$ cat src/rtl/imem_loader_pkg.sv
// Shared types and frame constants for the instruction-memory boot loader.
package imem_pkg;

  typedef enum logic [2:0] {
    S_IDLE = 3'd0,
    S_LEN0 = 3'd1,
    S_LEN1 = 3'd2,
    S_DATA = 3'd3,
    S_CSUM = 3'd4,
    S_DONE = 3'd5,
    S_ERR  = 3'd6
  } state_t;

  localparam int LEN_BYTES  = 2;
  localparam int WORD_BYTES = 4;

endpackage

$ cat src/rtl/imem_loader_word_packer.sv
// Collects bytes little-endian into 32-bit words; word_valid pulses the cycle
// after the fourth byte of a word is accepted.
module imem_word_packer
  import imem_pkg::*;
(
  input  logic        clk,
  input  logic        rst_n,
  input  logic        clear,
  input  logic        byte_valid,
  input  logic [7:0]  byte_data,
  output logic        last_lane,
  output logic        word_valid,
  output logic [31:0] word
);

  logic [1:0]  lane;
  logic [23:0] sr;

  assign last_lane = (lane == 2'(WORD_BYTES - 1));

  // Earlier bytes shift down so the first byte ends up in word[7:0].
  always_ff @(posedge clk or negedge rst_n) begin
    if (!rst_n) begin
      lane       <= '0;
      sr         <= '0;
      word       <= '0;
      word_valid <= 1'b0;
    end else begin
      word_valid <= 1'b0;
      if (clear) begin
        lane <= '0;
      end else if (byte_valid) begin
        if (last_lane) begin
          word       <= {byte_data, sr};
          word_valid <= 1'b1;
          lane       <= '0;
        end else begin
          sr   <= {byte_data, sr[23:8]};
          lane <= lane + 2'd1;
        end
      end
    end
  end

endmodule

$ cat src/rtl/imem_loader.sv
// Boot-time loader: parses LEN/data/CSUM byte frames and writes words into
// instruction memory while holding the CPU via busy.
// Handshake: a byte moves only on a cycle where rx_valid && rx_ready; rx_ready
// depends on state alone, never on rx_valid.
module imem_loader
  import imem_pkg::*;
#(
  parameter int              XLEN      = 32,
  parameter int              DEPTH     = 1024,
  parameter logic [XLEN-1:0] BASE_ADDR = '0
) (
  input  logic            clk,
  input  logic            rst_n,
  input  logic            start,
  input  logic [7:0]      rx_data,
  input  logic            rx_valid,
  output logic            rx_ready,
  output logic            wr_en,
  output logic [XLEN-1:0] wr_addr,
  output logic [31:0]     wr_data,
  output logic            busy,
  output logic            done,
  output logic            err,
  output logic [15:0]     words_loaded
);

  localparam int LEN_W = 8 * LEN_BYTES;

  state_t           state;
  logic [7:0]       len_lo;
  logic [LEN_W-1:0] len;
  logic [7:0]       csum;
  logic             xfer;
  logic             start_ok;
  logic             last_lane;
  logic             word_valid;
  logic [31:0]      word;
  logic [LEN_W-1:0] len_full;

  assign rx_ready = (state == S_LEN0) || (state == S_LEN1) ||
                    (state == S_DATA) || (state == S_CSUM);
  assign busy     = rx_ready;
  assign xfer     = rx_valid && rx_ready;
  assign start_ok = start && ((state == S_IDLE) || (state == S_DONE) || (state == S_ERR));
  assign len_full = {rx_data, len_lo};

  imem_word_packer u_packer (
    .clk        (clk),
    .rst_n      (rst_n),
    .clear      (start_ok),
    .byte_valid (xfer && (state == S_DATA)),
    .byte_data  (rx_data),
    .last_lane  (last_lane),
    .word_valid (word_valid),
    .word       (word)
  );

  assign wr_en   = word_valid;
  assign wr_data = word;
  // words_loaded advances in the write cycle, so this is the pre-increment index.
  assign wr_addr = BASE_ADDR + (XLEN'(words_loaded) << 2);

  always_ff @(posedge clk or negedge rst_n) begin
    if (!rst_n) begin
      state        <= S_IDLE;
      len_lo       <= '0;
      len          <= '0;
      csum         <= '0;
      words_loaded <= '0;
      done         <= 1'b0;
      err          <= 1'b0;
    end else begin
      if (word_valid) words_loaded <= words_loaded + 16'd1;
      case (state)
        S_IDLE, S_DONE, S_ERR: begin
          if (start_ok) begin
            state        <= S_LEN0;
            done         <= 1'b0;
            err          <= 1'b0;
            csum         <= '0;
            words_loaded <= '0;
          end
        end
        S_LEN0: begin
          if (xfer) begin
            len_lo <= rx_data;
            csum   <= csum ^ rx_data;
            state  <= S_LEN1;
          end
        end
        S_LEN1: begin
          if (xfer) begin
            len  <= len_full;
            csum <= csum ^ rx_data;
            if (32'(len_full) > 32'(DEPTH)) begin
              state <= S_ERR;
              err   <= 1'b1;
            end else if (len_full == '0) begin
              state <= S_CSUM;
            end else begin
              state <= S_DATA;
            end
          end
        end
        S_DATA: begin
          if (xfer) begin
            csum <= csum ^ rx_data;
            // The previous word's write has always retired by a word's last byte.
            if (last_lane && (({1'b0, words_loaded} + 17'd1) == 17'(len))) state <= S_CSUM;
          end
        end
        S_CSUM: begin
          if (xfer) begin
            if (rx_data == csum) begin
              state <= S_DONE;
              done  <= 1'b1;
            end else begin
              state <= S_ERR;
              err   <= 1'b1;
            end
          end
        end
        default: state <= S_IDLE;
      endcase
    end
  end

endmodule

$ cat config.mk
export PLATFORM = ihp-sg13g2
export DESIGN_NAME = imem_loader
export DESIGN_NICKNAME = d
export VERILOG_FILES = /design/src/rtl/imem_loader_pkg.sv /design/src/rtl/imem_loader_word_packer.sv /design/src/rtl/imem_loader.sv
export SDC_FILE = /design/constraint.sdc
export NUM_CORES = 1
export LEC_CHECK = 0
export ABC_AREA = 1
export BUFFER_PORTS_ARGS = -buffer_cell sg13g2_buf_2
export CAP_MARGIN = 25
export CORE_MARGIN = 18
export CORE_UTILIZATION = 45
export DETAILED_ROUTE_END_ITERATION = 8
export MAX_ROUTING_LAYER = Metal4
export PLACE_DENSITY = 0.68
export REMOVE_ABC_BUFFERS = 1
export SYNTH_ARGS = -nofsm -noshare
export SYNTH_HDL_FRONTEND = slang
export SYNTH_SLANG_ARGS = --single-unit
$ cat constraint.sdc
create_clock -name clk -period 6.1 [get_ports clk]
set_clock_uncertainty 0.15 [all_clocks]
set_input_delay 0.915 -clock clk [delete_from_list [all_inputs] [get_ports clk]]
set_output_delay 0.915 -clock clk [all_outputs]
set_load 0.05 [all_outputs]
Word-level counts from Yosys, hierarchy flattened

Cells that the tools add are included.

Register bits: 112
Output and inout port bits: 85

Add/subtract/negate cells: 3
Order comparisons: 1
Equal/unequal tests: 19
Muxes and demuxes: 31
Bitwise gates (word level): 3
Reductions and logical operators: 25

Operators by type and width:

| cell                                                                   | count |
|---|---|
| 16-bit 2-to-1 mux                                                      | 3 |
| 3-bit 2-to-1 mux                                                       | 8 |
| 16-bit by 1-bit adder with 17-bit output, second input constant        | 1 |
| 17-bit by 16-bit == test with 1-bit output                             | 1 |
| 16-bit by 1-bit adder with 16-bit output, second input constant        | 1 |
| 16-bit by 11-bit > comparator with 1-bit output, second input constant | 1 |
| 16-bit logical NOT                                                     | 1 |
| 8-bit 2-to-1 mux                                                       | 2 |
| 8-bit case mux with 2 select lines                                     | 1 |
| 3-bit case mux with 5 select lines                                     | 1 |
| 2-bit != test, second input constant                                   | 6 |
| 6-bit AND reduction                                                    | 2 |
| 1-bit 2-to-1 mux                                                       | 10 |
| 3-bit == test, second input constant                                   | 3 |
| 3-bit AND reduction                                                    | 3 |
| 8-bit == test                                                          | 1 |
| 2-bit 2-to-1 mux                                                       | 4 |
| 2-bit by 1-bit != test with 1-bit output, second input constant        | 4 |
| 8-bit XOR                                                              | 1 |
| 3-bit by 2-bit == test with 1-bit output, second input constant        | 2 |
| 2-bit nonzero test                                                     | 3 |
| 3-bit OR reduction                                                     | 2 |
| 1-bit logical OR                                                       | 5 |
| 1-bit logical AND                                                      | 4 |
| other kinds (10)                                                       | 12 |

Logic depth before layout (Yosys ltp)

Gate-level depths: netlist (run 1).

Word-level depth: 8
Gate-level depth with buffers: 19

Cells and area by module

Synthesis (run 1) repeated with hierarchy kept, for this count alone.

Cell total of the unflattened synthesis: 655
Area, all modules: 9977.3 µm²

Modules (own cells, without submodules):

| module           | instances | cells an instance | area each (µm²) | sequential area each (µm²) |
|---|---|---|---|---|
| imem_loader      | 1         | 400               | 5591.9          | 2596.4 |
| imem_word_packer | 1         | 255               | 4385.4          | 2890.3 |

Worst setup path after synthesis (run 1)

Ideal clock, no wire load.

Path type: register -> register
Start point: register words_loaded[0]
End point: register state[1]
Setup time: 0.119 ns
Data arrival time: 1.906 ns
Slack: 3.925 ns
Cell stages (with the launch flop): 18
Path buffers: 2
Cell sequence: dfrbpq_1 -> buf_8 -> nand2_2 -> nor3_2 -> nand4_1 -> nor3_2 -> nand3_1 -> nor3_1 -> nand3_1 -> buf_2 -> nand3_1 -> nand2_1 -> nor2_2 -> nand2_2 -> nand2_2 -> nand2_2 -> nand2_1 -> nand2_1

Word-level cells in the longest chain between the ends: 5

RTL lines:

| item                                                      | RTL line           | RTL |
|---|---|---|
| start: declaration                                        | imem_loader.sv:24  | `output logic [15:0] words_loaded` |
| start signal: assignment                                  | imem_loader.sv:73  | `if (word_valid) words_loaded <= words_loaded + 16'd1;` |
| 16-bit by 1-bit adder with 17-bit output                  | imem_loader.sv:109 | `if (last_lane && (({1'b0, words_loaded} + 17'd1) == 17'(len))) state <= S_CSUM;` |
| 17-bit by 16-bit == test with 1-bit output                | imem_loader.sv:109 |  |
| 1-bit logical AND                                         | imem_loader.sv:109 |  |
| 2-bit by 1-bit != test with 1-bit output (no source line) | --                 |  |
| 6-bit AND reduction (no source line)                      | --                 |  |
| end signal: assignment                                    | imem_loader.sv:109 |  |
| end signal: assignment                                    | imem_loader.sv:115 | `state <= S_DONE;` |
| end signal: assignment                                    | imem_loader.sv:118 | `state <= S_ERR;` |
| end: declaration                                          | imem_loader.sv:29  | `state_t state;` |

Every way passes these cells.
A chain may end at the register's enable or synchronous reset.

Worst setup path in the final report (run 1)

Start point: register words_loaded[0]
End point: register state[0]

Same word-level chain as after synthesis.

==> results of run 1 <==
==> worst register-to-register path, delay by kind of cell, from the launching register on <==
kind,cells,stage delay (ps)
AND/OR/NAND/NOR,14,1880
flip-flops,1,270
==> stage by stage <==
| step | util (%) | power [uW] |
|---|---|---|
| after floorplan | - | 1620 |
| after global placement | 49.3 | 1740 |
| after detailed placement | 49.3 | 1760 |
| after CTS | 52.9 | 2360 |
| after global routing | 52.9 | 2450 |
| final | 52.9 | 2350 |
==> cell usage in the layout (no fill, tap or decap), types with 10 or more instances in the layout <==
cell,n
sg13g2_a21oi_1,42
sg13g2_inv_1,71
sg13g2_xnor2_1,10
sg13g2_nor2_1,47
sg13g2_o21ai_1,67
sg13g2_dfrbpq_1,112
sg13g2_nand3_1,15
sg13g2_tielo,16
sg13g2_buf_2,80
sg13g2_xor2_1,17
sg13g2_nand2_1,92
sg13g2_nor3_1,13
sg13g2_buf_1,47
sg13g2_buf_16,16
==> worst max-delay path by stage <==
| stage | end | slack, ps | cells past startpoint |
|---|---|---|---|
| after floorplan | u_packer.word[0] | 3330 | 3 |
| after global placement | u_packer.word[19] | 3750 | 8 |
| after detailed placement | u_packer.word[29] | 3700 | 8 |
| after CTS | state[0] | 3700 | 14 |
| after global routing | state[1] | 3450 | 15 |
| final | state[0] | 3680 | 14 |
==> flip-flops by register name, summed over array words and instances (netlist names) <==
| signal | cells |
|---|---|
| u_packer.word | 32 |
| u_packer.sr | 24 |
| len | 16 |
| words_loaded | 16 |
| csum | 8 |
| len_lo | 8 |
| state | 3 |
| u_packer.lane | 2 |
| done | 1 |
| err | 1 |
| u_packer.word_valid | 1 |
==> metal layers <==
layer   wire length, um  up-vias  global-route usage (%)
Metal5                0        -                       -
Metal2             9050     1879                    17.8
Metal3             7620       82                    11.1
Metal1                -     2158                       -
Metal4              474        0                  0.0409
==> power by group <==
group	switching, uW	internal, uW	total, uW
Combinational	285	145	430
Clock	201	392	594
Sequential	69.5	1250	1320
Total	556	1790	2350
==> cells by family after synthesis <==
family          after synthesis
buf+inv                     129
compound gates              120
mux                           8
xor+xnor                     27
other cells                   1
flops                       112
simple gates                196
==> area by class of cell <==
| class | instances | area share, % |
|---|---|---|
| sequential | 112 | 49.7 |
| tie | 16 | 1.05 |
| clock buffer | 17 | 6.78 |
| inverter | 71 | 3.50 |
| multi-input combinational | 351 | 29.4 |
| timing repair buffer | 127 | 9.66 |
==> impl_metrics.json, run 1 <==
{
  "status": "finished, violations left",
  "violations": "fanout limit",
  "fanout_violations": 1,
  "crit_required_ps": 6120,
  "synth-seq-area-share_pct": 57.3,
  "synth_cell_types": 27,
  "cp.buffers_inverters": 0,
  "synth_comb_area_leader": "simple AND/OR/NAND/NOR gates",
  "synth_top_area_cells": "sg13g2_dfrbpq_1 (57%), sg13g2_nand2_1 (7.0%), sg13g2_o21ai_1 (6.3%), sg13g2_buf_1 (4.1%), sg13g2_inv_1 (4.0%)",
  "timing.reg2reg.setup_slack_ps": 3680,
  "ctsRootBufferMaster": "sg13g2_buf_8",
  "holdPathEnd": "u_packer.sr[1]",
  "power.ir.vdd_worst_uv": 2400,
  "placement.cell_area_um2": 10300,
  "cts.path.max_buffers": 2,
  "post_synth_mux_area_share_pct": 1.52,
  "hold_slack_ps": 137,
  "synth.yosys.warnings": 1,
  "routabilityCongestion": 0.625,
  "pwr_density_cell_nw_per_um2": 212,
  "rsz_0062_raised_after_global_routing": "no",
  "post-place-cells": 677,
  "synthDominantAreaCellType": "sg13g2_dfrbpq_1",
  "vias_cell": 5.94,
  "timing.critical_path.arrival_ps": 2450,
  "drive_gt1_share_pct": 15.9,
  "synth.cells.most_frequent": "sg13g2_dfrbpq_1 (112), sg13g2_nand2_1 (92), sg13g2_inv_1 (71), sg13g2_o21ai_1 (67), sg13g2_buf_1 (54)",
  "worst_slew_pin_slew_ps": 343,
  "antenna_found_initial": 0,
  "synth_xor_xnor_area_share_pct": 4.09,
  "synth_largest_type_area_fraction_pct": 57.3,
  "period_needed_ps": 2420,
  "sequential_cell_area_um2": 5490,
  "global_route_wire_length_before_repair_um": 27200,
  "cts_num_sinks": 112,
  "grtUsageTotal_pct": 9.78,
  "final.setup.tns_ps": 0,
  "insertion_delay_ps": 290,
  "fin_nets": 708,
  "ant_nets": 0,
  "synthesis.area_per_instance_um2": 16.2,
  "max-slew-margin-rel_pct": 86.3,
  "post_synth_and_or_nand_nor_area_fraction_pct": 16.4,
  "cts.clk_slew.worst_paths_ps": 30,
  "critical_path.reg2reg.endpoint": "state[0]",
  "tapCellCount": 0,
  "post_synth_instance_area_um2": 9580,
  "initial_utilization_pct": 45.8,
  "wl_per_cell_um": 24.7,
  "postCtsSetupRepairBufs": 0,
  "cts_tree": "built",
  "worstSetupStartpoint": "words_loaded[0]",
  "cts.repair.resized": 0,
  "critical_path.top_delay_family": "simple AND/OR/NAND/NOR gates",
  "timing.fmax_mhz": 413,
  "row_count": 38,
  "post-synth-top-count-cell": "sg13g2_dfrbpq_1",
  "worstHoldStart": "u_packer.sr[1]",
  "whs_path_depth": 2,
  "worst-r2r-cell-count": 14,
  "first_global_vias": 4249,
  "dieArea_um2": 33100,
  "finalSetupViolCount": 0,
  "detailedRoute.firstIterationViolations": 277,
  "static-leakage-power_uw": 0.682,
  "worst_slack_ps": 3680,
  "die_h_um": 182,
  "instances_no_fill": 694,
  "synth_flop_cell": "sg13g2_dfrbpq_1",
  "io_pins": 97,
  "worstHoldPathType": "reg -> reg",
  "drv_cap": 0,
  "fin_max_slew_vios": 0,
  "post-dp-hpwl_um": 13500,
  "critical_path_cell_sequence": "nand2_2 > nor3_2 > nand4_1 > nor3_2 > nand3_1 > nor3_1 > nand3_1 > nand3_1 > nand2_1 > nor2_2 > nand2_2 > nand2_2 > nand3_1 > nand2_1",
  "criticalPathCategory": "reg -> reg",
  "hold_viol_final": 0,
  "die_width_um": 182,
  "antenna_cells": 0,
  "final_cell_area_um2": 11000,
  "path_common_cell": "sg13g2_nand3_1",
  "layout.filler_cells": 1142,
  "via_count": 4119,
  "crit_path_end_kind": "flip-flop",
  "rr_startpoint": "words_loaded[0]",
  "pin_count_of_the_biggest_net_entering_global_routing": 17,
  "timing.critical_path.fanout_max": 8,
  "min_period_over_period_pct": 39.7,
  "startpoint_type": "flip-flop",
  "drc": 0,
  "cts_made_buffers": 17,
  "hold_buffers": 0,
  "synth-seq-cells": 112,
  "dr.pass1.iters": 5,
  "wirelength_um": 17100,
  "numPortBuffers": 80,
  "overflow": 0,
  "place_worst_setup_slack_ps": 3700,
  "netlist_instances": 593,
  "placeableCoreArea_um2": 20900,
  "synth_compound_area_share_pct": 11.8,
  "syn2layout_area_growth_pct": 15.4,
  "multi_input_comb_area_um2": 3240,
  "critical_path.max_stage_delay_ps": 280,
  "timing.critical_path.slowest_stage_cell": "sg13g2_nand4_1",
  "cts_htree_levels": 4
}
(Power assumes the default switching activity.)
==> run 2: changes to the inputs <==
- clock period: 6.1 -> 2.4 ns (I/O delays scaled with it)
==> impl_metrics.json, run 2 (synthesis results as in run 1) <==
{
  "dieArea_um2": 33100,
  "crit_required_ps": 2430,
  "cts_htree_levels": 4,
  "cts_tree": "built",
  "wl_per_cell_um": 25.3,
  "layout.filler_cells": 1187,
  "worst_slew_pin_slew_ps": 400,
  "cts_num_sinks": 112,
  "regMostFlops": "u_packer.word",
  "syn2layout_area_growth_pct": 16.2,
  "post-dp-hpwl_um": 13700,
  "critical_path.top_delay_family": "simple AND/OR/NAND/NOR gates",
  "initial_utilization_pct": 45.8,
  "min_period_over_period_pct": 92.7,
  "static-leakage-power_uw": 0.672,
  "via_count": 4164,
  "post-place-cells": 681,
  "fanout_violations": 1,
  "pwr_density_cell_nw_per_um2": 537,
  "fin_max_slew_vios": 0,
  "critical_path_cell_sequence": "nand2_2 > nor3_2 > nand4_1 > nor3_2 > nand3_1 > nor3_1 > nand3_1 > buf_4 > nand3_1 > nand2_1 > nor2_2 > nand2_2 > nand2_2 > nand2_2 > nand2_1 > nand2_1",
  "crit_path_end_kind": "flip-flop",
  "finalSetupViolCount": 0,
  "numPortBuffers": 80,
  "status": "finished, violations left",
  "worstHoldPathType": "in -> reg",
  "tapCellCount": 0,
  "timing.critical_path.arrival_ps": 2250,
  "routabilityCongestion": 0.627,
  "insertion_delay_ps": 300,
  "row_count": 38,
  "drive_gt1_share_pct": 16.2,
  "dr.pass1.iters": 4,
  "overflow": 0,
  "critical_path.max_stage_delay_ps": 270,
  "placement.cell_area_um2": 10300,
  "largest_register_ffs": 32,
  "criticalPathCategory": "reg -> reg",
  "drc": 0,
  "max-slew-margin-rel_pct": 84.0,
  "ctsRootBufferMaster": "sg13g2_buf_8",
  "ant_nets": 0,
  "reg_top3": "u_packer.word: 32 flops, u_packer.sr: 24 flops",
  "instances_no_fill": 703,
  "grtUsageTotal_pct": 10.4,
  "antenna_cells": 0,
  "final_util_pct": 53.3,
  "drv_cap": 0,
  "power.ir.vdd_worst_uv": 10600,
  "hold_viol_final": 0,
  "cts_made_buffers": 17,
  "die_width_um": 182,
  "wirelength_um": 17800,
  "startpoint_type": "flip-flop",
  "vias_cell": 5.92,
  "global_route_wire_length_before_repair_um": 28900,
  "detailedRoute.firstIterationViolations": 203,
  "hold_slack_ps": 110,
  "timing.critical_path.slowest_stage_cell": "sg13g2_dfrbpq_1",
  "placeableCoreArea_um2": 20900,
  "die_h_um": 182,
  "io_pins": 97,
  "timing.critical_path.fanout_max": 8,
  "antenna_found_initial": 0,
  "period_needed_ps": 2220,
  "timing.fmax_mhz": 449,
  "hold_buffers": 0,
  "cp.buffers_inverters": 1,
  "path_common_cell": "sg13g2_nand2_2",
  "fin_nets": 717,
  "violations": "fanout limit",
  "mostFrequentLayoutCells": "sg13g2_dfrbpq_1 (112), sg13g2_nand2_1 (92), sg13g2_buf_2 (83)",
  "cts.clk_slew.worst_paths_ps": 30,
  "worst_slack_ps": 175,
  "place_worst_setup_slack_ps": 201,
  "first_global_vias": 4407,
  "final_cell_area_um2": 11100,
  "cts.path.max_buffers": 2,
  "pin_count_of_the_biggest_net_entering_global_routing": 17,
  "mostFrequentLayoutCell": "sg13g2_dfrbpq_1"
}
run 2: cell types whose count changed in the layout (fill, tap and decap cells not counted):
cell / previous run / this run
sg13g2_buf_1: 47 / 52
sg13g2_buf_2: 80 / 83
sg13g2_buf_4: 0 / 1
run 2: routing by layer:
layer   track usage (%)  part of all wire [%]  wire length [um]
Metal3             11.8                    45              7910
Metal2             19.0                    52              9200
Metal4           0.0954                   3.7               655
Metal5                -                     0                 0
run 2: worst register-to-register path, stage delays in order (launching register included):
cell             delay [ps]
sg13g2_dfrbpq_1         270
sg13g2_nand2_2          100
sg13g2_nor3_2           140
sg13g2_nand4_1          170
sg13g2_nor3_2           190
sg13g2_nand3_1          220
sg13g2_nor3_1           150
sg13g2_nand3_1          160
sg13g2_buf_4            120
sg13g2_nand3_1           40
sg13g2_nand2_1           70
sg13g2_nor2_2            70
sg13g2_nand2_2           60
sg13g2_nand2_2           50
sg13g2_nand2_2           60
sg13g2_nand2_1           50
sg13g2_nand2_1           50
run 2: metrics by stage:
| stage | TNS [ps] | total power, uW |
|---|---|---|
| floorplan | 0 | 4120 |
| global placement | 0 | 4440 |
| detailed placement | 0 | 4490 |
| CTS | 0 | 6010 |
| global route | -116 | 6260 |
| finish | 0 | 5980 |
run 2: repair_timing:
action,CTS,global route
endpoints found under the setup margin,0,3
setup buffers,0,5
gates resized for setup,0,0
run 2: power breakdown:
group	switching, uW	internal (uW)	total (uW)
Clock	506	997	1500
Sequential	180	3180	3360
Combinational	739	370	1110
run 2: layout make-up:
cell class | instances | area, um2 | share of cell area, %
timing repair buffer | 136 | 1140 | 10.3
multi-input combinational | 351 | 3240 | 29.2
inverter | 71 | 386 | 3.47
tie | 16 | 116 | 1.04
sequential | 112 | 5490 | 49.3
clock buffer | 17 | 749 | 6.73
run 2: final timing paths:
path,from,end,slack (ps),cells after the start
max in group asynchronous,rst_n,len[7],1280,4
min reg2reg,len_lo[7],len_lo[7],140,2
max,words_loaded[0],state[2],180,16
min in group asynchronous,rst_n,u_packer.word[31],180,1
max reg2reg,words_loaded[0],state[2],180,16
min,start,words_loaded[4],110,2
==> run 3: changes to the inputs <==
- REMOVE_ABC_BUFFERS: 1 -> not set
==> impl_metrics.json, run 3 (synthesis results as in run 1) <==
{
  "violations": "fanout limit",
  "vias_cell": 5.88,
  "worstHoldStart": "start",
  "mostFrequentLayoutCell": "sg13g2_dfrbpq_1",
  "min_period_over_period_pct": 91.9,
  "mostFrequentLayoutCells": "sg13g2_dfrbpq_1 (110), sg13g2_nand2_1 (92), sg13g2_buf_2 (84)",
  "worst_slew_pin_slew_ps": 432,
  "power.ir.vdd_worst_uv": 7910,
  "cts_made_buffers": 17,
  "wire_length_on_metal3_um": 7700,
  "maxUsedRoutingLayer": "Metal4",
  "largest_register_ffs": 32,
  "regMostFlops": "u_packer.word",
  "timing.fmax_mhz": 454,
  "first_global_vias": 4238,
  "wl_per_cell_um": 24.8,
  "criticalPathCategory": "reg -> reg",
  "antenna_cells": 0,
  "routabilityCongestion": 0.652,
  "reg_top3": "u_packer.word: 32 flops, u_packer.sr: 24 flops",
  "post-dp-hpwl_um": 13500,
  "drc": 0,
  "syn2layout_area_growth_pct": 16.1,
  "period_needed_ps": 2200,
  "cts_num_sinks": 112,
  "fin_max_slew_vios": 0,
  "numPortBuffers": 80,
  "initial_utilization_pct": 45.8,
  "grtUsageTotal_pct": 9.86,
  "worstSetupStartpoint": "words_loaded[0]",
  "placeableCoreArea_um2": 20900,
  "finalSetupViolCount": 0,
  "tapCellCount": 0,
  "status": "finished, violations left",
  "fin_nets": 715,
  "dieArea_um2": 33100,
  "via_count": 4119,
  "pwr_density_cell_nw_per_um2": 536,
  "insertion_delay_ps": 300,
  "drive_gt1_share_pct": 16.7,
  "worstHoldPathType": "in -> reg",
  "crit_path_end_kind": "flip-flop",
  "overflow": 0,
  "die_h_um": 182,
  "drv_cap": 0,
  "max-slew-margin-rel_pct": 82.8,
  "pin_count_of_the_biggest_net_entering_global_routing": 17,
  "row_count": 38,
  "metal4RoutedLength_um": 494,
  "metal2Wirelength_um": 9180,
  "cts_tree": "built",
  "static-leakage-power_uw": 0.673,
  "dr.pass1.iters": 4,
  "wirelength_um": 17400,
  "startpoint_type": "flip-flop",
  "crit_required_ps": 2430,
  "cts.path.max_buffers": 2,
  "ctsRootBufferMaster": "sg13g2_buf_8",
  "fanout_violations": 1,
  "cts.clk_slew.worst_paths_ps": 30,
  "hold_viol_final": 0,
  "io_pins": 97,
  "detailedRoute.firstIterationViolations": 263,
  "ant_nets": 0,
  "cts_htree_levels": 4,
  "antenna_found_initial": 0,
  "global_route_wire_length_before_repair_um": 27200,
  "report.power.total_uw": 5960,
  "hold_slack_ps": 108,
  "rr_startpoint": "words_loaded[0]",
  "die_width_um": 182,
  "timing.critical_path.fanout_max": 8,
  "timing.critical_path.arrival_ps": 2230
}
run 3: report_power, final:
| part | total, uW | internal [uW] | switching, uW |
|---|---|---|---|
| Sequential | 3360 | 3180 | 177 |
| Combinational | 1100 | 368 | 729 |
| Clock | 1500 | 997 | 504 |
run 3: cell type report:
cell class | count | area [um2]
Clock buffer | 17 | 749
Inverter | 71 | 386
Fill cell | 1179 | 9770
Multi-Input combinational cell | 351 | 3240
Sequential cell | 112 | 5490
Tie cell | 16 | 116
Timing Repair Buffer | 134 | 1130
run 3: critical path: stages, from the launching register on:
cell             delay [ps]
sg13g2_dfrbpq_2         240
sg13g2_nand2_2           90
sg13g2_nor3_2           170
sg13g2_nand4_1          200
sg13g2_nor3_2           180
sg13g2_nand3_1          200
sg13g2_nor3_1           150
sg13g2_nand3_1          130
sg13g2_buf_4            120
sg13g2_nand3_1           40
sg13g2_nand2_1           70
sg13g2_nor2_2            70
sg13g2_nand2_2           60
sg13g2_nand2_2           60
sg13g2_nand2_2           70
sg13g2_nand2_1           50
sg13g2_nand2_1           40
run 3: routing by layer:
metal | track usage (%) | vias to the layer above
Metal4 | 0.177 | 0
Metal2 | 17.9 | 1874
Metal3 | 11.1 | 80
Metal1 | - | 2165
Metal5 | - | -
run 3: metrics by stage:
step	instance area (um2)	std cells	worst slack [ps]	util [%]	setup TNS, ps
detailed placement	10300	677	102	49.3	0
floorplan	9690	608	225	-	0
finish	11100	701	196	53.2	0
CTS	11100	694	62.6	52.9	0
global placement	10300	677	285	49.3	0
global route	11100	701	-1.82	53.2	-1.82
run 3: path summary, 6_finish.rpt:
path                       slack, ps                to  cells past startpoint
max                              200          state[0]                     16
min in group asynchronous        310         len_lo[4]                      2
min                              110   words_loaded[9]                      2
max in group asynchronous       1270  u_packer.word[5]                      4
min reg2reg                      140   u_packer.sr[15]                      2
max reg2reg                      200          state[0]                     16
run 3: timing repair:
item,CTS,global route
resized for setup,0,2
setup endpoints to repair,0,3
hold buffers,0,0
setup buffers,0,7
